This run uses the IHP SG13G2 PDK with a modified .lib file. The gates' delay, capacitance and power values were changed, so the results differ from those of the original IHP SG13G2. The other PDK files (.lef, .gds, wire RC) are unchanged.

## src/rtl/ternary_dot_accumulator.sv

```systemverilog
// ternary_dot_accumulator
//   Ternary-weight dot-product accumulator. Each input beat carries LANES
//   activations as a pos_a/neg_a pair plus a 2-bit ternary weight code per
//   lane. Each lane contributes +a, -a or 0. The lane terms are summed, and
//   the beat sums are accumulated over one vector of VEC_LEN elements. One
//   signed dot product is emitted per vector over a valid/ready handshake.
//
//   Build option: `define SAT_OUT_EN to clamp the final sum into the OUT_W
//   range. A clamp also raises out_err. Without the macro, out_data is the
//   low OUT_W bits of the final sum.
//
// Ports
//   clk        rising-edge clock
//   rst        asynchronous reset, active-high
//   in_valid   input beat valid
//   in_ready   beat accepted when in_valid & in_ready
//   pos_a      LANES x signed 8-bit activations, lane i at [8i+7:8i]
//   neg_a      LANES x signed 8-bit negated activations
//   w_code     LANES x 2-bit codes: 01=+1, 11=-1, 00=0, 10=reserved
//   out_valid  result valid, held until out_ready
//   out_ready  downstream accepts result
//   out_data   signed dot product, OUT_W bits
//   out_err    reserved code seen (or clamp applied); qualified by out_valid

module ternary_dot_accumulator #(
  parameter int LANES   = 16,
  parameter int VEC_LEN = 4096,
  parameter int ACC_W   = 32,
  parameter int OUT_W   = 24
) (
  input  logic                  clk,
  input  logic                  rst,
  input  logic                  in_valid,
  output logic                  in_ready,
  input  logic [LANES*8-1:0]    pos_a,
  input  logic [LANES*8-1:0]    neg_a,
  input  logic [LANES*2-1:0]    w_code,
  output logic                  out_valid,
  input  logic                  out_ready,
  output logic [OUT_W-1:0]      out_data,
  output logic                  out_err
);

  localparam int BEATS = VEC_LEN / LANES;
  localparam int CNT_W = (BEATS > 1) ? $clog2(BEATS) : 1;
  localparam logic [CNT_W-1:0] LAST_BEAT = CNT_W'(BEATS - 1);

  typedef enum logic [1:0] {ACCUM = 2'd0, DRAIN = 2'd1, DONE = 2'd2} state_t;

  state_t             state_q, state_d;
  logic               drain_cnt_q, drain_cnt_d;
  logic [CNT_W-1:0]   beat_cnt_q, beat_cnt_d;
  logic               s1_valid_q, s1_valid_d;
  logic               s1_last_q, s1_last_d;
  logic [ACC_W-1:0]   s1_sum_q, s1_sum_d;
  logic [ACC_W-1:0]   acc_q, acc_d;
  logic [OUT_W-1:0]   res_q, res_d;
  logic               err_q, err_d;
  logic               out_valid_q, out_valid_d;

  logic               xfer;
  logic               at_last;
  logic               out_hs;
  logic [9:0]         lane_term [LANES];
  logic [LANES-1:0]   lane_rsv;
  logic [ACC_W-1:0]   beat_sum;
  logic [ACC_W-1:0]   final_sum;
  logic [OUT_W-1:0]   final_out;
  logic               final_ovf;

  assign xfer    = in_valid & in_ready;
  assign at_last = (beat_cnt_q == LAST_BEAT);
  assign out_hs  = out_valid_q & out_ready;

  // Per-lane ternary select. Terms are 10 bits so that -(-128) is
  // representable as +128: neg_a wraps to -128 for that input, so the
  // magnitude is substituted directly.
  for (genvar gi = 0; gi < LANES; gi++) begin : g_lane
    logic [7:0] p;
    logic [7:0] n;
    logic [1:0] c;
    assign p = pos_a[8*gi +: 8];
    assign n = neg_a[8*gi +: 8];
    assign c = w_code[2*gi +: 2];
    assign lane_rsv[gi] = (c == 2'b10);

    always_comb begin
      lane_term[gi] = 10'd0;
      case (c)
        2'b01: lane_term[gi] = {{2{p[7]}}, p};
        2'b11: lane_term[gi] = (p == 8'h80) ? 10'd128 : {{2{n[7]}}, n};
        default: lane_term[gi] = 10'd0;
      endcase
    end
  end

  always_comb begin
    beat_sum = '0;
    for (int i = 0; i < LANES; i++) begin
      beat_sum = beat_sum + {{(ACC_W-10){lane_term[i][9]}}, lane_term[i]};
    end
  end

  // Stage 1: registered beat sum with valid/last tags; beat counter.
  always_comb begin
    s1_valid_d = xfer;
    s1_last_d  = xfer & at_last;
    s1_sum_d   = xfer ? beat_sum : s1_sum_q;
    beat_cnt_d = beat_cnt_q;
    if (xfer) beat_cnt_d = at_last ? '0 : beat_cnt_q + 1'b1;
  end

  // Final value presented to the result register on the last beat.
  assign final_sum = acc_q + s1_sum_q;

`ifdef SAT_OUT_EN
  // Bits above the OUT_W sign bit must all equal it, otherwise the value
  // lies outside the OUT_W range and is pinned to the nearest limit.
  logic [ACC_W-OUT_W:0] upper_bits;
  assign upper_bits = final_sum[ACC_W-1:OUT_W-1];
  assign final_ovf  = ~((&upper_bits) | (~|upper_bits));
  always_comb begin
    final_out = final_sum[OUT_W-1:0];
    if (final_ovf) begin
      final_out = final_sum[ACC_W-1] ? {1'b1, {(OUT_W-1){1'b0}}}
                                     : {1'b0, {(OUT_W-1){1'b1}}};
    end
  end
`else
  assign final_ovf = 1'b0;
  assign final_out = final_sum[OUT_W-1:0];
`endif

  // Stage 2: accumulate; on the last beat hand the total to the result
  // register and clear the accumulator for the next vector.
  always_comb begin
    acc_d = acc_q;
    res_d = res_q;
    err_d = err_q;
    if (s1_valid_q) begin
      if (s1_last_q) begin
        acc_d = '0;
        res_d = final_out;
        err_d = err_d | final_ovf;
      end else begin
        acc_d = final_sum;
      end
    end
    if (xfer && (|lane_rsv)) err_d = 1'b1;
    // Error flag belongs to the vector just delivered.
    if (state_q == DONE && out_hs) err_d = 1'b0;
  end

  // FSM next-state.
  always_comb begin
    state_d     = state_q;
    drain_cnt_d = 1'b0;
    case (state_q)
      ACCUM: if (xfer && at_last) state_d = DRAIN;
      DRAIN: begin
        drain_cnt_d = ~drain_cnt_q;
        if (drain_cnt_q) state_d = DONE;
      end
      DONE:  if (out_hs) state_d = ACCUM;
      default: state_d = ACCUM;
    endcase
  end

  // FSM outputs. out_valid is registered, which places it exactly three
  // cycles after the final-beat handshake (two DRAIN cycles plus this flop).
  always_comb begin
    in_ready    = (state_q == ACCUM) & ~rst;
    out_valid_d = (state_q == DONE) & ~out_hs;
  end

  always_ff @(posedge clk or posedge rst) begin
    if (rst) begin
      state_q     <= ACCUM;
      drain_cnt_q <= 1'b0;
      beat_cnt_q  <= '0;
      s1_valid_q  <= 1'b0;
      s1_last_q   <= 1'b0;
      s1_sum_q    <= '0;
      acc_q       <= '0;
      res_q       <= '0;
      err_q       <= 1'b0;
      out_valid_q <= 1'b0;
    end else begin
      state_q     <= state_d;
      drain_cnt_q <= drain_cnt_d;
      beat_cnt_q  <= beat_cnt_d;
      s1_valid_q  <= s1_valid_d;
      s1_last_q   <= s1_last_d;
      s1_sum_q    <= s1_sum_d;
      acc_q       <= acc_d;
      res_q       <= res_d;
      err_q       <= err_d;
      out_valid_q <= out_valid_d;
    end
  end

  assign out_valid = out_valid_q;
  assign out_data  = res_q;
  assign out_err   = err_q;

endmodule

```

## config.mk

```make
export PLATFORM = ihp-sg13g2
export DESIGN_NAME = ternary_dot_accumulator
export DESIGN_NICKNAME = d
export VERILOG_FILES = /design/src/rtl/ternary_dot_accumulator.sv
export SDC_FILE = /design/constraint.sdc
export NUM_CORES = 1
export LEC_CHECK = 0
export ABC_AREA = 1
export ABC_CLOCK_PERIOD_IN_PS = 2440
export BUFFER_PORTS_ARGS = -buffer_cell sg13g2_buf_4
export CORE_ASPECT_RATIO = 0.8
export CORE_MARGIN = 25
export CORE_UTILIZATION = 55
export CTS_CLUSTER_DIAMETER = 60
export DETAILED_ROUTE_END_ITERATION = 8
export LIB_FILES = /design/modified/sg13g2_stdcell_typ_1p20V_25C.lib
export PLACE_DENSITY = 0.82
export SLEW_MARGIN = 5
export SYNTH_ARGS = -nofsm -noshare
export SYNTH_HDL_FRONTEND = slang
export SYNTH_SLANG_ARGS = --single-unit
```

## constraint.sdc

```tcl
create_clock -name clk -period 2.44 [get_ports clk]
set_clock_uncertainty 0.2 [all_clocks]
set_input_delay 0 -clock clk [delete_from_list [all_inputs] [get_ports clk]]
set_output_delay 0 -clock clk [all_outputs]
set_load 0.05 [all_outputs]
```

## ihp-sg13g2_excerpts/config.mk

```make
# From ihp-sg13g2/config.mk (excerpt)
# The design's config.mk overrides what is set with ?=.
export DONT_USE_CELLS += \
sg13g2_lgcp_1 \
sg13g2_sighold \
sg13g2_slgcp_1 \
sg13g2_dfrbp_2
export MIN_ROUTING_LAYER    ?= Metal2
export MAX_ROUTING_LAYER    ?= Metal5
```

## ihp-sg13g2_excerpts/tech.lef

```lef
# From ihp-sg13g2/lef/sg13g2_tech.lef (excerpt)
LAYER Metal2
  TYPE ROUTING ;
  DIRECTION VERTICAL ;
  PITCH 0.48 ;
  WIDTH 0.20 ;
END Metal2
LAYER Metal3
  TYPE ROUTING ;
  DIRECTION HORIZONTAL ;
  PITCH 0.42 ;
  WIDTH 0.20 ;
END Metal3
LAYER Metal4
  TYPE ROUTING ;
  DIRECTION VERTICAL ;
  PITCH 0.48 ;
  WIDTH 0.20 ;
END Metal4
LAYER Metal5
  TYPE ROUTING ;
  DIRECTION HORIZONTAL ;
  PITCH 0.42 ;
  WIDTH 0.20 ;
END Metal5
# From ihp-sg13g2/lef/sg13g2_stdcell.lef (excerpt)
SITE CoreSite
  CLASS CORE ;
  SIZE 0.48 BY 3.78 ;
END CoreSite
```

## ihp-sg13g2_excerpts/setRC.tcl

```tcl
# From ihp-sg13g2/setRC.tcl (excerpt)
# kohm/um and pF/um, for estimates until the routed wires are extracted.
set_layer_rc -layer Metal2 -resistance 2.53519E-03 -capacitance 1.69121E-04
set_layer_rc -layer Metal3 -resistance 1.54329E-03 -capacitance 1.82832E-04
set_layer_rc -layer Metal4 -resistance 6.31424E-04 -capacitance 1.66454E-04
set_layer_rc -layer Metal5 -resistance 6.84051E-04 -capacitance 8.57431E-05
set_wire_rc -signal -resistance 2.07259E-03 -capacitance 1.73072E-04
set_wire_rc -clock -resistance 2.48603E-03 -capacitance 1.44812E-04
```

## ihp-sg13g2_excerpts/modified/cells.lib

```liberty
/* Modified .lib (not the original IHP SG13G2 values) */
/* Excerpt of the modified library that the flow read. Cells: for some kinds of gate, the type with
   the most instances after synthesis of run 1. It also covers part of the worst setup path after
   layout of run 1. Some of that path's arcs have their delay table, with only the index points near
   the path's slews and loads. Of an arc's conditions, only those that set its delay on the path are
   kept. Further tables are examples, with their first few index points only. Everything else is
   left out. */
/* /design/modified/sg13g2_stdcell_typ_1p20V_25C.lib (modified) */
library (sg13g2_stdcell_typ_1p20V_25C) {
  delay_model : table_lookup;
  capacitive_load_unit (1,pf);
  leakage_power_unit : "1pW";
  time_unit : "1ns";
  voltage_unit : "1V";
  nom_voltage : 1.2;
  power_lut_template (POWER_7x7ds1) {
    variable_1 : input_transition_time;
    variable_2 : total_output_net_capacitance;
  }
  lu_table_template (TIMING_DELAY_7x7ds1) {
    variable_1 : input_net_transition;
    variable_2 : total_output_net_capacitance;
  }
  power_lut_template (passive_POWER_7x1ds1) {
    variable_1 : input_transition_time;
  }
  cell (sg13g2_a21oi_1) {
    area : 9.072;
    cell_leakage_power : 81.2787;
    pin (Y) {
      direction : "output";
      function : "!((A1*A2)+B1)";
    }
    pin (A1) {
      direction : "input";
      capacitance : 0.00310434;
      rise_capacitance : 0.0030755;
      fall_capacitance : 0.00313318;
    }
    pin (A2) {
      direction : "input";
      capacitance : 0.00314097;
      rise_capacitance : 0.00318869;
      fall_capacitance : 0.00309325;
    }
    pin (B1) {
      direction : "input";
      capacitance : 0.00296464;
      rise_capacitance : 0.00303726;
      fall_capacitance : 0.00289202;
    }
  }
  cell (sg13g2_a21oi_2) {
    area : 14.5152;
    pin (Y) {
      direction : "output";
      function : "!((A1*A2)+B1)";
      timing () {
        related_pin : "A1";
        timing_sense : negative_unate;
        timing_type : combinational;
        cell_rise (TIMING_DELAY_7x7ds1) {
          index_1 ("0.0186, 0.0966");
          index_2 ("0.001, 0.0468, 0.078");
          values ( \
            "0.027748, 0.116038, 0.174851", \
            "0.0437436, 0.13708, 0.196193" \
          );
        }
      }
    }
    pin (A1) {
      direction : "input";
      capacitance : 0.00598743;
      rise_capacitance : 0.00593085;
      fall_capacitance : 0.006044;
    }
    pin (A2) {
      direction : "input";
      capacitance : 0.00626269;
      rise_capacitance : 0.0063565;
      fall_capacitance : 0.00616888;
    }
    pin (B1) {
      direction : "input";
      capacitance : 0.00580931;
      rise_capacitance : 0.0059551;
      fall_capacitance : 0.00566352;
    }
  }
  cell (sg13g2_and2_1) {
    area : 9.072;
    cell_leakage_power : 136.234;
    pin (X) {
      direction : "output";
      function : "(A*B)";
      timing () {
        related_pin : "A";
        timing_sense : positive_unate;
        timing_type : combinational;
        cell_rise (TIMING_DELAY_7x7ds1) {
          index_1 ("0.0186, 0.0966, 0.174");
          index_2 ("0.001, 0.0234");
          values ( \
            "0.0417674, 0.0851017", \
            "0.0620469, 0.105994", \
            "0.0753549, 0.119823" \
          );
        }
      }
    }
    pin (A) {
      direction : "input";
      capacitance : 0.00193235;
      rise_capacitance : 0.00193372;
      fall_capacitance : 0.00193096;
    }
    pin (B) {
      direction : "input";
      capacitance : 0.00192745;
      rise_capacitance : 0.00196802;
      fall_capacitance : 0.00188688;
    }
  }
  cell (sg13g2_buf_1) {
    area : 7.2576;
    cell_leakage_power : 83.8409;
    pin (X) {
      direction : "output";
      function : "A";
    }
    pin (A) {
      direction : "input";
      capacitance : 0.00230866;
      rise_capacitance : 0.00233858;
      fall_capacitance : 0.00227873;
    }
  }
  cell (sg13g2_buf_4) {
    area : 14.5152;
    pin (X) {
      direction : "output";
      function : "A";
      timing () {
        related_pin : "A";
        timing_sense : positive_unate;
        timing_type : combinational;
        cell_rise (TIMING_DELAY_7x7ds1) {
          index_1 ("0.0186, 0.0966, 0.174");
          index_2 ("0.001, 0.0936");
          values ( \
            "0.0389745, 0.0805596", \
            "0.0619091, 0.104145", \
            "0.078138, 0.121734" \
          );
        }
      }
    }
    pin (A) {
      direction : "input";
      capacitance : 0.00377619;
      rise_capacitance : 0.00393638;
      fall_capacitance : 0.00361601;
    }
  }
  cell (sg13g2_dfrbpq_1) {
    area : 48.9888;
    cell_leakage_power : 520.726;
    pin (Q) {
      direction : "output";
      function : "IQ";
      timing () {
        related_pin : "CLK";
        timing_sense : non_unate;
        timing_type : rising_edge;
        cell_rise (TIMING_DELAY_7x7ds1) {
          index_1 ("0.0186, 0.0966, 0.174");
          index_2 ("0.001, 0.0234, 0.039");
          values ( \
            "0.101603, 0.144011, 0.172167", \
            "0.126024, 0.168806, 0.197037", \
            "0.142709, 0.185413, 0.213636" \
          );
        }
      }
    }
    pin (CLK) {
      direction : "input";
      capacitance : 0.00254811;
      rise_capacitance : 0.0027318;
      fall_capacitance : 0.00233379;
      internal_power () {
        rise_power (passive_POWER_7x1ds1) {
          index_1 ("0.0186, 0.0966");
          values ( \
            "0.00740136, 0.00714254" \
          );
        }
      }
    }
    pin (D) {
      direction : "input";
      capacitance : 0.00130605;
      rise_capacitance : 0.00129677;
      fall_capacitance : 0.00131534;
    }
    pin (RESET_B) {
      direction : "input";
      capacitance : 0.00467973;
      rise_capacitance : 0.00468886;
      fall_capacitance : 0.00467211;
    }
    ff (IQ,IQN) {
      clear : "RESET_B'";
      clocked_on : "CLK";
      next_state : "D";
    }
  }
  cell (sg13g2_inv_1) {
    area : 5.4432;
    cell_leakage_power : 47.2524;
    pin (Y) {
      direction : "output";
      function : "!(A)";
    }
    pin (A) {
      direction : "input";
      capacitance : 0.00326889;
      rise_capacitance : 0.00332789;
      fall_capacitance : 0.00320991;
    }
  }
  cell (sg13g2_inv_2) {
    area : 7.2576;
    pin (Y) {
      direction : "output";
      function : "!(A)";
      timing () {
        related_pin : "A";
        timing_sense : negative_unate;
        timing_type : combinational;
        cell_fall (TIMING_DELAY_7x7ds1) {
          index_1 ("0.0186, 0.0966, 0.174");
          index_2 ("0.001, 0.0468");
          values ( \
            "0.00899746, 0.0372668", \
            "0.0177934, 0.0609695", \
            "0.0223403, 0.0786188" \
          );
        }
      }
    }
    pin (A) {
      direction : "input";
      capacitance : 0.00646936;
      rise_capacitance : 0.0065851;
      fall_capacitance : 0.00635362;
    }
  }
  cell (sg13g2_mux2_1) {
    area : 18.144;
    cell_leakage_power : 347.338;
    pin (X) {
      direction : "output";
      function : "(!S*A0)+(S*A1)";
      timing () {
        related_pin : "A0";
        timing_sense : positive_unate;
        timing_type : combinational;
        cell_rise (TIMING_DELAY_7x7ds1) {
          index_1 ("0.0186, 0.0966, 0.174");
          index_2 ("0.001, 0.0234, 0.039");
          values ( \
            "0.0637652, 0.120764, 0.156591", \
            "0.0924288, 0.149696, 0.185601", \
            "0.111934, 0.169922, 0.205943" \
          );
        }
      }
    }
    pin (A0) {
      direction : "input";
      capacitance : 0.00278055;
      rise_capacitance : 0.00282301;
      fall_capacitance : 0.00273808;
    }
    pin (A1) {
      direction : "input";
      capacitance : 0.00288461;
      rise_capacitance : 0.0029269;
      fall_capacitance : 0.00284232;
    }
    pin (S) {
      direction : "input";
      capacitance : 0.00505031;
      rise_capacitance : 0.00509659;
      fall_capacitance : 0.00500403;
    }
  }
  cell (sg13g2_nand2_1) {
    area : 7.2576;
    cell_leakage_power : 64.184;
    pin (Y) {
      direction : "output";
      function : "!(A*B)";
      timing () {
        related_pin : "B";
        timing_sense : negative_unate;
        timing_type : combinational;
        cell_fall (TIMING_DELAY_7x7ds1) {
          index_1 ("0.0186, 0.0966, 0.174");
          index_2 ("0.001, 0.0234, 0.039, 0.0648");
          values ( \
            "0.0319054, 0.116639, 0.174592, 0.270377", \
            "0.0543219, 0.150205, 0.20887, 0.304893", \
            "0.0673138, 0.178687, 0.240242, 0.337582" \
          );
        }
      }
    }
    pin (A) {
      direction : "input";
      capacitance : 0.00303023;
      rise_capacitance : 0.00307402;
      fall_capacitance : 0.00298643;
    }
    pin (B) {
      direction : "input";
      capacitance : 0.00312703;
      rise_capacitance : 0.00325083;
      fall_capacitance : 0.00300321;
    }
  }
  cell (sg13g2_nor2_1) {
    area : 7.2576;
    cell_leakage_power : 88.7281;
    pin (Y) {
      direction : "output";
      function : "!(A+B)";
      timing () {
        related_pin : "A";
        timing_sense : negative_unate;
        timing_type : combinational;
        cell_rise (TIMING_DELAY_7x7ds1) {
          index_1 ("0.0186, 0.0966, 0.174");
          index_2 ("0.001, 0.0234, 0.039");
          values ( \
            "0.039431, 0.162542, 0.246934", \
            "0.061674, 0.191798, 0.276474", \
            "0.0737599, 0.217324, 0.30308" \
          );
        }
      }
      internal_power () {
        related_pin : "B";
        rise_power (POWER_7x7ds1) {
          index_1 ("0.0186, 0.0966, 0.174");
          index_2 ("0.001, 0.0234, 0.039");
          values ( \
            "0.00169615, 0.0020134, 0.00201531", \
            "0.00163281, 0.00182107, 0.00184804", \
            "0.00174982, 0.00180427, 0.00181873" \
          );
        }
      }
    }
    pin (A) {
      direction : "input";
      capacitance : 0.00349678;
      rise_capacitance : 0.00346401;
      fall_capacitance : 0.00352956;
    }
    pin (B) {
      direction : "input";
      capacitance : 0.00335692;
      rise_capacitance : 0.00344169;
      fall_capacitance : 0.00327214;
    }
  }
  cell (sg13g2_o21ai_1) {
    area : 9.072;
    cell_leakage_power : 89.9144;
    pin (Y) {
      direction : "output";
      function : "!((A1+A2)*B1)";
      timing () {
        related_pin : "A1";
        timing_sense : negative_unate;
        timing_type : combinational;
        cell_rise (TIMING_DELAY_7x7ds1) {
          index_1 ("0.0186, 0.0966, 0.174");
          index_2 ("0.001, 0.0234, 0.039");
          values ( \
            "0.0614942, 0.205737, 0.304505", \
            "0.0877204, 0.235549, 0.334578", \
            "0.104773, 0.261064, 0.360455" \
          );
        }
      }
    }
    pin (A1) {
      direction : "input";
      capacitance : 0.00343898;
      rise_capacitance : 0.00353346;
      fall_capacitance : 0.0033445;
    }
    pin (A2) {
      direction : "input";
      capacitance : 0.00340741;
      rise_capacitance : 0.00359809;
      fall_capacitance : 0.00321673;
    }
    pin (B1) {
      direction : "input";
      capacitance : 0.00327382;
      rise_capacitance : 0.00336561;
      fall_capacitance : 0.00318203;
    }
  }
  cell (sg13g2_or3_1) {
    area : 12.7008;
    cell_leakage_power : 113.388;
    pin (X) {
      direction : "output";
      function : "(A+B+C)";
      timing () {
        related_pin : "A";
        timing_sense : positive_unate;
        timing_type : combinational;
        cell_rise (TIMING_DELAY_7x7ds1) {
          index_1 ("0.0186, 0.0966");
          index_2 ("0.001, 0.0234, 0.039");
          values ( \
            "0.040025, 0.0819621, 0.109062", \
            "0.065374, 0.107556, 0.134631" \
          );
        }
      }
    }
    pin (A) {
      direction : "input";
      capacitance : 0.00233481;
      rise_capacitance : 0.00234433;
      fall_capacitance : 0.00232529;
    }
    pin (B) {
      direction : "input";
      capacitance : 0.00227487;
      rise_capacitance : 0.00230794;
      fall_capacitance : 0.00224179;
    }
    pin (C) {
      direction : "input";
      capacitance : 0.00216277;
      rise_capacitance : 0.00224945;
      fall_capacitance : 0.0020761;
    }
  }
  cell (sg13g2_xnor2_1) {
    area : 14.5152;
    cell_leakage_power : 245.406;
    pin (Y) {
      direction : "output";
      function : "!(A^B)";
      internal_power () {
        related_pin : "B";
        rise_power (POWER_7x7ds1) {
          index_1 ("0.0186, 0.0966");
          index_2 ("0.001, 0.0234");
          values ( \
            "0.00532962, 0.00530747", \
            "0.0051037, 0.00520933" \
          );
        }
      }
    }
    pin (A) {
      direction : "input";
      capacitance : 0.00545314;
      rise_capacitance : 0.00548533;
      fall_capacitance : 0.00542094;
    }
    pin (B) {
      direction : "input";
      capacitance : 0.00493566;
      rise_capacitance : 0.00495632;
      fall_capacitance : 0.004915;
    }
  }
  cell (sg13g2_xor2_1) {
    area : 14.5152;
    pin (X) {
      direction : "output";
      function : "(A^B)";
      timing () {
        related_pin : "B";
        timing_sense : positive_unate;
        timing_type : combinational;
        when : "!A";
        cell_rise (TIMING_DELAY_7x7ds1) {
          index_1 ("0.0186, 0.0966, 0.174");
          index_2 ("0.001, 0.0234");
          values ( \
            "0.0374294, 0.101673", \
            "0.053088, 0.118418", \
            "0.063734, 0.129102" \
          );
        }
      }
    }
    pin (A) {
      direction : "input";
      capacitance : 0.00557291;
      rise_capacitance : 0.00563924;
      fall_capacitance : 0.00550657;
    }
    pin (B) {
      direction : "input";
      capacitance : 0.00498154;
      rise_capacitance : 0.00506027;
      fall_capacitance : 0.00490282;
    }
  }
}
```

(results with the modified .lib)
# == Use of the excerpt's cells after synthesis of run 1 ==
# synth_cell_usage
lib_cell,count,area_um2
nor2_1,295,2141.0
xnor2_1,201,2917.6
inv_1,197,1072.3
a21oi_1,153,1388.0
xor2_1,134,1945.0
dfrbpq_1,76,3723.1
a21oi_2,55,798.3
and2_1,41,372.0
nand2_1,40,290.3
buf_1,30,217.7
mux2_1,16,290.3
inv_2,16,116.1
o21ai_1,6,54.4
buf_4,4,58.1
or3_1,1,12.7
other types (20),286,3285.6
all cells,1551,18682.6

# == Cell delays on the worst setup path of the routed design of run 1 ==
# Extracted parasitics: loads include the wires, and delays are computed at the effective capacitance, not at the whole load.
# layout_launch
kind,input to register
input_arrival_ns,0.0000
# layout_arcs
lib_cell,arc,edge_in_out,input_wire_delay_ns,input_slew_ns,load_pF,arc_delay_ns,out_arrival_ns
dlygate4sd3_1,A -> X,rise -> rise,0.0002,0.0004,0.0109,0.2034,0.2036
buf_4,A -> X,rise -> rise,0.0002,0.0347,0.0135,0.0493,0.2531
nand2_1,B -> Y,rise -> fall,0.0001,0.0170,0.0304,0.1411,0.3943
a21oi_1,B1 -> Y,fall -> rise,0.0013,0.1615,0.0415,0.2255,0.6211
a22oi_1,B2 -> Y,rise -> fall,0.0006,0.2355,0.0118,0.0990,0.7207
xnor2_1,B -> Y,fall -> rise,0.0002,0.0824,0.0101,0.0633,0.7842
xor2_1,B -> X,rise -> rise,0.0000,0.0582,0.0103,0.0723,0.8566
xor2_1,A -> X,rise -> rise,0.0001,0.0572,0.0118,0.0772,0.9339
xnor2_1,A -> Y,rise -> rise,0.0002,0.0612,0.0210,0.0948,1.0288
xnor2_1,B -> Y,rise -> rise,0.0003,0.1000,0.0181,0.0919,1.1210
a21oi_2,A2 -> Y,rise -> fall,0.0003,0.0890,0.0115,0.0586,1.1799
xnor2_1,A -> Y,fall -> rise,0.0001,0.0371,0.0111,0.0605,1.2405
(+11 left out),n/a,n/a,n/a,n/a,n/a,n/a,n/a
inv_2,A -> Y,rise -> fall,0.0001,0.0518,0.0078,0.0178,1.7810
a21oi_2,A1 -> Y,fall -> rise,0.0001,0.0119,0.0127,0.0489,1.8300
inv_2,A -> Y,rise -> fall,0.0000,0.0509,0.0075,0.0175,1.8475
a21oi_2,A1 -> Y,fall -> rise,0.0001,0.0117,0.0157,0.0545,1.9021
inv_2,A -> Y,rise -> fall,0.0002,0.0582,0.0066,0.0178,1.9202
a21oi_2,A1 -> Y,fall -> rise,0.0000,0.0117,0.0131,0.0494,1.9696
inv_2,A -> Y,rise -> fall,0.0001,0.0514,0.0069,0.0171,1.9868
a21oi_2,A1 -> Y,fall -> rise,0.0001,0.0113,0.0135,0.0502,2.0370
inv_2,A -> Y,rise -> fall,0.0001,0.0523,0.0073,0.0176,2.0548
a21oi_2,A1 -> Y,fall -> rise,0.0000,0.0117,0.0073,0.0384,2.0932
inv_2,A -> Y,rise -> fall,0.0000,0.0378,0.0076,0.0157,2.1090
a21oi_2,A1 -> Y,fall -> rise,0.0001,0.0106,0.0016,0.0273,2.1364
# layout_capture
arrival_time_ns,2.1364
required_time_ns,2.3111
slack_ns,0.1748

(results with the modified .lib)
==> qor.yml, run 1 <==
logic_synthesis:
  yosysUniqueCellTypes: 35
  synth-main-ff-cell: "dfrbpq_1"
  yosys.area_share.simple: 0.222
  synth_area_sq_um: 18700
  synthCells: 1551
  avgSynthCellArea_sq_um: 12.0
  synth_seq_cells: 76
  synth_nets: 1843
  seq_area_frac_synth: 0.199
  synthMuxAreaShare: 0.0155
  synth_xor_area_frac: 0.260
  synth_comb_area_leader: "XOR/XNOR gates"
  yosysWarningCount: 1
  synth_compound_area_frac: 0.208
clocking:
  root_buffer: "buf_8"
  clk_pin_slew_ns: 0.01
  clockBufferDepth: 2
  numCtsBuffers: 17
  cts_sinks: 76
  htree_levels: 4
  cts-resized-gates: 0
  clock_latency_ns: 0.15
  tritoncts: "done"
global_route:
  grt_use_metal2: 0.300
  grt_pass1_wl_mm: 79.6
  grtUsagemetal3: 0.214
  grt_pass1_vias: 11300
  metal4_usage: 0.00842
  busiest_layer: "Metal2"
  grt_max_degree: 17
  overflow: 0
  antenna_found_initial: 0
  grt_usage: 0.128
routing:
  ant_nets: 0
  drc_errors: 0
  viasPerCell: 5.83
  routedWlPerCell_microns: 28.2
  drtIter0Drc: 645
  postRouteWirelength_mm: 54.0
  vias: 11200
  first_pass_iters: 5
timing:
  maxSlewViolCount: 0
  final_hold_viol_count: 0
  worst_pin_slew_ns: 0.301
  drv_fanout: 1
  relSlewSlack: 0.880
  setup_viol: 0
  fin_crit_sh: 0.928
  fmax_ghz: 0.441
  rsz0062_at_grt: "false"
  period_minus_slack_ns: 2.27
  setup_ws_ns: 0.175
  setup_tns_ns: 0
placement:
  gp_congestion: 0.621
  pre_cts_ws_ns: 0.208
  io_buffers: 318
  hpwl_mm: 48.4
  placed_cells: 1868
die:
  taps: 0
  die_h_microns: 215
  fp.dieArea_sq_um: 55000
  chipWidth_microns: 256
  core_region_area_sq_um: 33400
  rows: 43
  io_pins: 319
  start_util: 0.560
power_and_ir_drop:
  leakagePower_nw: 814
  p_total_mw: 12.6
  peakVddDrop_uv: 23000
  powerDensity_nw_per_um2: 517
layout:
  drive_gt1_frac: 0.249
  finalNetCount: 2205
  fin_cells: 1915
  fill_cells: 1623
  syn2layout_area_growth_pct: 30.1
  fin_util: 0.728
  n_antenna_cell: 0
critical_path:
  cp_common_cell: "a21oi_2"
  path_class: "primary input to register"
  endpoint_kind: "register"
  critPathMaxFanout: 8
  start_kind: "primary input"
  path_delay_family: "compound AO/OA/AOI/OAI gates"
  slowest_delay_ns: 0.23
  slowest_stage: "a21oi_1"
  cp.buffers_inverters: 11
  cp.arrival_ns: 2.14
  cp_data_required_time_ns: 2.31
outcome:
  status: "finished, violations left"
  violations: "fanout limit"
hold_path:
  min-delay-path-class: "register to register"
flow_run:
  max-cap-violations: 0
[timing repair]
item / CTS / global route
endpoints found under the hold margin: 52 / 0
setup buffers: 0 / 0
hold buffers: 26 / 0
endpoints found under the setup margin: 0 / 0
[worst min-delay path: stages, from the launching register on]
cell and delay, ns:
dfrbpq_1 0.11, nand2_1 0.05, xnor2_1 0.03
[area by class of cell]
type,count,area (sq um),area share
multi-input cells,1209,13200,0.542
repair buffers,391,5380,0.221
flip-flops and latches,76,3720,0.153
inverters,218,1240,0.0511
clock buffers,21,786,0.0323
[power breakdown]
part	total, mW	internal [mW]	switching, mW
combinational	9.53	3.52	6.02
clock	1.35	0.952	0.400
sequential	1.68	1.50	0.182
[flip-flops by register name, indices dropped and copies added, names as in the netlist]
signal,count
out_data,24
out_valid,1
drain_cnt_q,1
s1_last_q,1
beat_cnt_q,8
s1_valid_q,1
out_err,1
s1_sum_q,13
acc_q,24
state_q,2
[per-stage QoR]
step	area, sq um	hold slack, ns
CTS	24300	0.00364
floorplan	18700	-0.145
global placement	23100	-0.0984
detailed placement	23100	-0.0923
global route	24300	0.0131
finish	24300	0.00185
[cell usage in the layout (no fill, tap or decap), drive strengths merged]
cell,count
buf,386
nor2,321
inv,218
a21oi,208
xnor2,201
a22oi,151
xor2,134
dfrbpq,76
nand2,54
and2,42
nor2b,34
dlygate4sd3,26
mux2,16
nor4,12
nand2b,11
nor3,11
o21ai,6
and4,2
nand3b,2
and3,2
or2,1
or3,1
[metal layers]
| layer | wire [microns] | up-vias |
|---|---|---|
| Metal1 | - | 5797 |
| Metal4 | 2430 | 7 |
| Metal2 | 26600 | 5020 |
| Metal5 | 54 | - |
| Metal3 | 24900 | 339 |
[path summary, 6_finish.rpt]
check | start | endpoint | slack, ns | cells after the start
min reg2reg | beat_cnt_q[6]$_DFFE_PP0P_ | beat_cnt_q[7]$_DFFE_PP0P_ | 0.002 | 2
max reg2reg | s1_sum_q[0]$_DFFE_PP0P_ | acc_q[23]$_DFFE_PP0P_ | 0.22 | 31
max | w_code[5] | s1_sum_q[23]$_DFFE_PP0P_ | 0.17 | 35
min | beat_cnt_q[6]$_DFFE_PP0P_ | beat_cnt_q[7]$_DFFE_PP0P_ | 0.002 | 2
max in group asynchronous | rst | out_data[1]$_DFFE_PP0P_ | 1.42 | 8
min in group asynchronous | rst | acc_q[17]$_DFFE_PP0P_ | 0.05 | 3
[cell families (layout without fill, tap and decap cells)]
logic type,count (synthesis),in the layout
AO/OA/AOI/OAI,365,365
multiplexers,16,16
XOR/XNOR,335,335
buffers and inverters,266,630
flip-flops,76,76
AND/OR/NAND/NOR,493,493
[synth_stat cells, types with 7 or more instances]
| cell | instances | area (sq um) |
|---|---|---|
| inv_1 | 197 | 1070 |
| nand2b_1 | 10 | 90.7 |
| and2_1 | 41 | 372 |
| nor2_2 | 26 | 283 |
| nand2_2 | 14 | 152 |
| a21oi_1 | 153 | 1390 |
| inv_2 | 16 | 116 |
| nor2_1 | 295 | 2140 |
| a22oi_1 | 151 | 1640 |
| buf_8 | 7 | 165 |
| mux2_1 | 16 | 290 |
| xnor2_1 | 201 | 2920 |
| nor4_2 | 9 | 196 |
| a21oi_2 | 55 | 798 |
| xor2_1 | 134 | 1950 |
| nor2b_1 | 30 | 272 |
| nand2_1 | 40 | 290 |
| buf_1 | 30 | 218 |
| dfrbpq_1 | 76 | 3720 |
No activity file was read; power rests on OpenSTA's default activity.
==> run 2: changes to the inputs <==
--- a/config.mk
+++ b/config.mk
@@ -13,6 +13,7 @@
 export CORE_UTILIZATION = 55
 export CTS_CLUSTER_DIAMETER = 60
 export DETAILED_ROUTE_END_ITERATION = 8
+export HOLD_SLACK_MARGIN = 0.03
 export LIB_FILES = /design/modified/sg13g2_stdcell_typ_1p20V_25C.lib
 export PLACE_DENSITY = 0.82
 export SLEW_MARGIN = 5
(results with the modified .lib)
==> run 2 against run 1 <==
- the flow still finishes with violations (fanout limit)
- cell area is 4.3% higher
- maximum frequency is 0.96% lower
- first-iteration DRC count is 21% higher
- global-route usage is 0.76 points higher
==> qor.yml, run 2 (synthesis gave the netlist of run 1 again) <==
hold_path:
  holdPathStages: 2  # unchanged
  min-delay-path-class: "register to register"
timing:
  maxSlewViolCount: 0  # unchanged
  relSlewSlack: 0.882  # +0.00189
  setup_ws_ns: 0.153  # -0.0220 ns
  worst_pin_slew_ns: 0.297  # -0.00473 ns
  setup_viol: 0  # unchanged
  drv_fanout: 1  # unchanged
  period_minus_slack_ns: 2.29  # +0.0220 ns
  fmax_ghz: 0.437  # -0.96%
  final_hold_viol_count: 0  # unchanged
  fin_crit_sh: 0.937  # +0.00902
global_route:
  grt_pass1_wl_mm: 84.2  # +5.8%
  antenna_found_initial: 0  # unchanged
  overflow: 0  # unchanged
  grt_pass1_vias: 11700  # +3.6%
  grt_usage: 0.136  # +0.00762
  grt_max_degree: 17  # unchanged
routing:
  routedWlPerCell_microns: 29.1  # +3.1%
  vias: 11800  # +5.5%
  ant_nets: 0  # unchanged
  postRouteWirelength_mm: 57.5  # +6.4%
  drtIter0Drc: 778  # +21%
  first_pass_iters: 5  # unchanged
  viasPerCell: 5.96  # +2.2%
  drc_errors: 0  # unchanged
die:
  core_region_area_sq_um: 33400  # unchanged
  taps: 0  # unchanged
  die_h_microns: 215  # unchanged
  start_util: 0.560  # unchanged
  fp.dieArea_sq_um: 55000  # unchanged
  rows: 43  # unchanged
  io_pins: 319  # unchanged
  chipWidth_microns: 256  # unchanged
flow_run:
  max-cap-violations: 0  # unchanged
clocking:
  htree_levels: 4  # unchanged
  numCtsBuffers: 17  # unchanged
  clock_latency_ns: 0.16  # about the same
  clockBufferDepth: 2  # unchanged
  cts_sinks: 76  # unchanged
  tritoncts: "done"
  root_buffer: "buf_8"
  clk_pin_slew_ns: 0.01  # about the same
layout:
  fill_cells: 1489  # -8.3%
  drive_gt1_frac: 0.244  # -0.00541
  fin_cells: 1978  # +3.3%
  final_common_cell: "buf_4"
  finalNetCount: 2268  # +2.9%
  syn2layout_area_growth_pct: 35.7
  final_cell_mix: "buf_4 (318), nor2_1 (295), xnor2_1 (201), inv_1 (197), a22oi_1 (151)"
  n_antenna_cell: 0  # unchanged
critical_path:
  reg2regPathDepth: 31  # unchanged
  path_class: "register to register"
  slowest_delay_ns: 0.14  # -0.09 ns
  start_kind: "register"
  cp_data_required_time_ns: 2.32  # about the same
  cp_common_cell: "a21oi_1"
  cp.arrival_ns: 2.17  # +0.03 ns
  critPathMaxFanout: 3  # -5
  endpoint_kind: "register"
  slowest_stage: "dfrbpq_1"
outcome:
  status: "finished, violations left"
  violations: "fanout limit"
placement:
  io_buffers: 318  # unchanged
  gp_congestion: 0.621  # unchanged
  pre_cts_ws_ns: 0.208  # unchanged
  hpwl_mm: 48.4  # unchanged
  placed_cells: 1868  # unchanged
-- run 2: timing repair --
| item | in CTS | in global routing |
|---|---|---|
| setup buffers | 0 | 2 |
| resized for setup | 0 | 5 |
| setup endpoints to repair | 0 | 6 |
| hold endpoints to repair | 101 | 0 |
| hold buffers | 87 | 0 |
-- run 2: area by class of cell --
| class | count | area (sq um) | area share |
|---|---|---|---|
| multi-input cells | 1209 | 13200 | 0.521 |
| repair buffers | 454 | 6390 | 0.252 |
| flip-flops and latches | 76 | 3720 | 0.147 |
| inverters | 218 | 1240 | 0.0490 |
| clock buffers | 21 | 786 | 0.0310 |
-- run 2: metal layers --
metal / vias up / global-route usage / wire (microns)
Metal4: 13 / 0.0100 / 3440
Metal1: 5938 / - / -
Metal2: 5337 / 0.327 / 28300
Metal5: - / 0 / 67
Metal3: 492 / 0.219 / 25700
-- run 2: path summary, 6_finish.rpt --
| check | from | endpoint | slack (ns) |
|---|---|---|---|
| worst max-delay path | s1_sum_q[0]$_DFFE_PP0P_ | acc_q[23]$_DFFE_PP0P_ | 0.15 |
| worst min-delay path | beat_cnt_q[6]$_DFFE_PP0P_ | s1_last_q$_DFF_PP0_ | 0.03 |
| worst max register to register | s1_sum_q[0]$_DFFE_PP0P_ | acc_q[23]$_DFFE_PP0P_ | 0.15 |
| worst min register to register | beat_cnt_q[6]$_DFFE_PP0P_ | s1_last_q$_DFF_PP0_ | 0.03 |
| max in group asynchronous | rst | acc_q[1]$_DFFE_PP0P_ | 1.38 |
| min in group asynchronous | rst | acc_q[11]$_DFFE_PP0P_ | 0.07 |
-- run 2: critical path: cells and delay by family, from the launching register on --
kind | cells | cell delay (ns)
compound gates | 17 | 1.00
xor+xnor | 1 | 0.07
buf+inv | 3 | 0.07
flops | 1 | 0.14
simple gates | 10 | 0.77
-- run 2: metrics by stage --
stage	hold slack, ns	area (sq um)	TNS, ns	util
2_1_floorplan	-0.145	18700	0	-
3_3_place_gp	-0.0984	23100	0	0.692
3_5_place_dp	-0.0923	23100	0	0.692
4_1_cts	0.0310	25300	0	0.758
5_1_grt	0.0372	25400	-0.00307	0.759
6_report	0.0256	25400	0	0.759
Power of run 2 is left out: the tool's default activity adds up to more than one toggle a clock period on the data nets, which glitch-free logic cannot reach.
==> run 3: changes to the inputs <==
--- a/config.mk
+++ b/config.mk
@@ -10,12 +10,12 @@
 export BUFFER_PORTS_ARGS = -buffer_cell sg13g2_buf_4
 export CORE_ASPECT_RATIO = 0.8
 export CORE_MARGIN = 25
-export CORE_UTILIZATION = 55
+export CORE_UTILIZATION = 35
 export CTS_CLUSTER_DIAMETER = 60
 export DETAILED_ROUTE_END_ITERATION = 8
 export HOLD_SLACK_MARGIN = 0.03
 export LIB_FILES = /design/modified/sg13g2_stdcell_typ_1p20V_25C.lib
-export PLACE_DENSITY = 0.82
+export SKIP_CTS_REPAIR_TIMING = 1
 export SLEW_MARGIN = 5
 export SYNTH_ARGS = -nofsm -noshare
 export SYNTH_HDL_FRONTEND = slang
(results with the modified .lib)
==> run 3 against run 2 <==
- the flow still finishes with violations (fanout limit)
- via count shrank 4.3%
- clock-buffer cell count unchanged
- first-iteration DRC count shrank 9.8%
- utilization shrank 29 points
- wire length increased by 1.4%
- die area increased by 44%
- cell count fell by 2.1%
- global-route usage shrank 4.1 points
- hold slack worse by 0.019 ns
- sequential cell count stayed put
==> qor.yml, run 3 (synthesis gave the netlist of run 1 again) <==
timing:
  period_minus_slack_ns: 2.20  # -0.0900 ns
  setup_ws_ns: 0.243  # +0.0900 ns
  final_hold_viol_count: 0  # unchanged
  fin_crit_sh: 0.901  # -0.0369
  rsz0062_at_grt: "false"
  drv_fanout: 1  # unchanged
  maxSlewViolCount: 0  # unchanged
  relSlewSlack: 0.866  # -0.0155
  setup_tns_ns: 0  # unchanged
  fmax_ghz: 0.455  # +4.1%
  worst_pin_slew_ns: 0.335  # +0.0387 ns
  setup_viol: 0  # unchanged
clocking:
  numCtsBuffers: 17  # unchanged
  htree_levels: 4  # unchanged
  cts_sinks: 76  # unchanged
  clockBufferDepth: 2  # unchanged
  clock_latency_ns: 0.16  # about the same
  root_buffer: "buf_8"
  tritoncts: "done"
  clk_pin_slew_ns: 0.01  # about the same
die:
  fp.dieArea_sq_um: 79100  # +44%
  die_h_microns: 257  # +19%
  taps: 0  # unchanged
  start_util: 0.355  # -0.204
  rows: 54  # +26%
  io_pins: 319  # unchanged
  core_region_area_sq_um: 52600  # +58%
  chipWidth_microns: 308  # +20%
critical_path:
  path_class: "primary input to register"
  slowest_stage: "dlygate4sd3_1"
  critPathMaxFanout: 8  # +5
  cp_common_cell: "a21oi_2"
  cp.arrival_ns: 2.07  # -0.10 ns
  cp_data_required_time_ns: 2.31  # about the same
  start_kind: "primary input"
  endpoint_kind: "register"
  slowest_delay_ns: 0.20  # +0.06 ns
layout:
  n_antenna_cell: 0  # unchanged
  final_common_cell: "buf_4"
  final_cell_mix: "buf_4 (318), nor2_1 (295), xnor2_1 (201), inv_1 (197), a21oi_1 (153)"
  drive_gt1_frac: 0.246  # +0.00270
  finalNetCount: 2226  # -1.9%
  syn2layout_area_growth_pct: 32.0
global_route:
  antenna_found_initial: 0  # unchanged
  grt_pass1_wl_mm: 83.0  # -1.5%
  grt_pass1_vias: 11200  # -4.0%
  overflow: 0  # unchanged
  grt_max_degree: 17  # unchanged
  grt_usage: 0.0946  # -0.0412
power_and_ir_drop:
  peakVddDrop_uv: 29000
  comb_power_share: 0.761
  seqPwrFrac: 0.131
  powerDensity_nw_per_um2: 515
  power_switching_mw: 6.64
  sw_frac_of_total: 0.522
  p_int_mw: 6.07
  p_total_mw: 12.7
  leakagePower_nw: 2250
  p_clk_frac: 0.108
placement:
  io_buffers: 318  # unchanged
  hpwl_mm: 52.7  # +8.8%
  gp_congestion: 0.599  # -3.5%
  pre_cts_ws_ns: 0.233  # +0.0245 ns
routing:
  postRouteWirelength_mm: 58.3  # +1.4%
  wl_metal4_mm: 2.45  # -29%
  vias: 11300  # -4.3%
  wl_metal3_mm: 25.1  # -2.1%
  drtIter0Drc: 702  # -9.8%
  ant_nets: 0  # unchanged
  routedWlPerCell_microns: 30.1  # +3.6%
  wl_metal2_mm: 30.7  # +8.3%
  first_pass_iters: 5  # unchanged
  viasPerCell: 5.82  # -2.2%
  drc_errors: 0  # unchanged
flow_run:
  max-cap-violations: 0  # unchanged
outcome:
  status: "finished, violations left"
  violations: "fanout limit"
hold_path:
  min-delay-path-class: "register to register"
-- run 3: changes by cell type in the layout (fill, tap and decap cells not counted), sizes merged --
cell and delta:
buf -4, dlygate4sd3 -38
-- run 3: path summary, 6_finish.rpt --
kind | start | depth (start not counted) | endpoint | slack [ns]
setup / recovery | w_code[31] | 39 | s1_sum_q[23]$_DFFE_PP0P_ | 0.24
hold / removal | acc_q[11]$_DFFE_PP0P_ | 2 | acc_q[11]$_DFFE_PP0P_ | 0.007
setup reg to reg | acc_q[0]$_DFFE_PP0P_ | 31 | out_data[23]$_DFFE_PP0P_ | 0.26
hold reg to reg | acc_q[11]$_DFFE_PP0P_ | 2 | acc_q[11]$_DFFE_PP0P_ | 0.007
max in group asynchronous | rst | 6 | s1_sum_q[0]$_DFFE_PP0P_ | 1.66
min in group asynchronous | rst | 3 | acc_q[11]$_DFFE_PP0P_ | 0.02
-- run 3: cell type report --
class,count,area [sq um]
Clock buffer,21,786
Fill cell,3228,27900
Inverter,218,1240
Multi-Input combinational cell,1209,13200
Sequential cell,76,3720
Timing Repair Buffer,412,5740
-- run 3: metrics by stage --
stage          cell area [sq um]   util  hold slack [ns]  cells
2_1_floorplan              18700      -           -0.145   1551
3_3_place_gp               23100  0.439          -0.0969   1866
3_5_place_dp               23100  0.439          -0.0918   1866
4_1_cts                    23900  0.454           -0.260   1887
5_1_grt                    24700  0.469           0.0295   1936
6_report                   24700  0.469          0.00699   1936
-- run 3: power by group through the flow --
stage | Combinational, mW | Clock (mW) | Sequential (mW)
after global routing | 10.7 | 1.43 | 1.69
after global placement | 9.28 | 0 | 1.67
after CTS | 9.44 | 1.38 | 1.68
after floorplan | 7.85 | 0 | 1.62
after detailed placement | 9.41 | 0 | 1.68
final | 9.68 | 1.37 | 1.66
-- run 3: metal layers --
| layer | GRT usage | up-vias | share of wire |
|---|---|---|---|
| Metal1 | - | 5839 | - |
| Metal3 | 0.152 | 318 | 0.43 |
| Metal4 | 0.00244 | 4 | 0.042 |
| Metal2 | 0.232 | 5114 | 0.53 |
| Metal5 | 0 | - | 0.00063 |
-- run 3: worst max-delay path: cells and delay by family --
| kind | cells | cell delay, ns |
|---|---|---|
| buf+inv | 13 | 0.46 |
| simple gates | 3 | 0.18 |
| xor+xnor | 10 | 0.69 |
| compound gates | 13 | 0.75 |
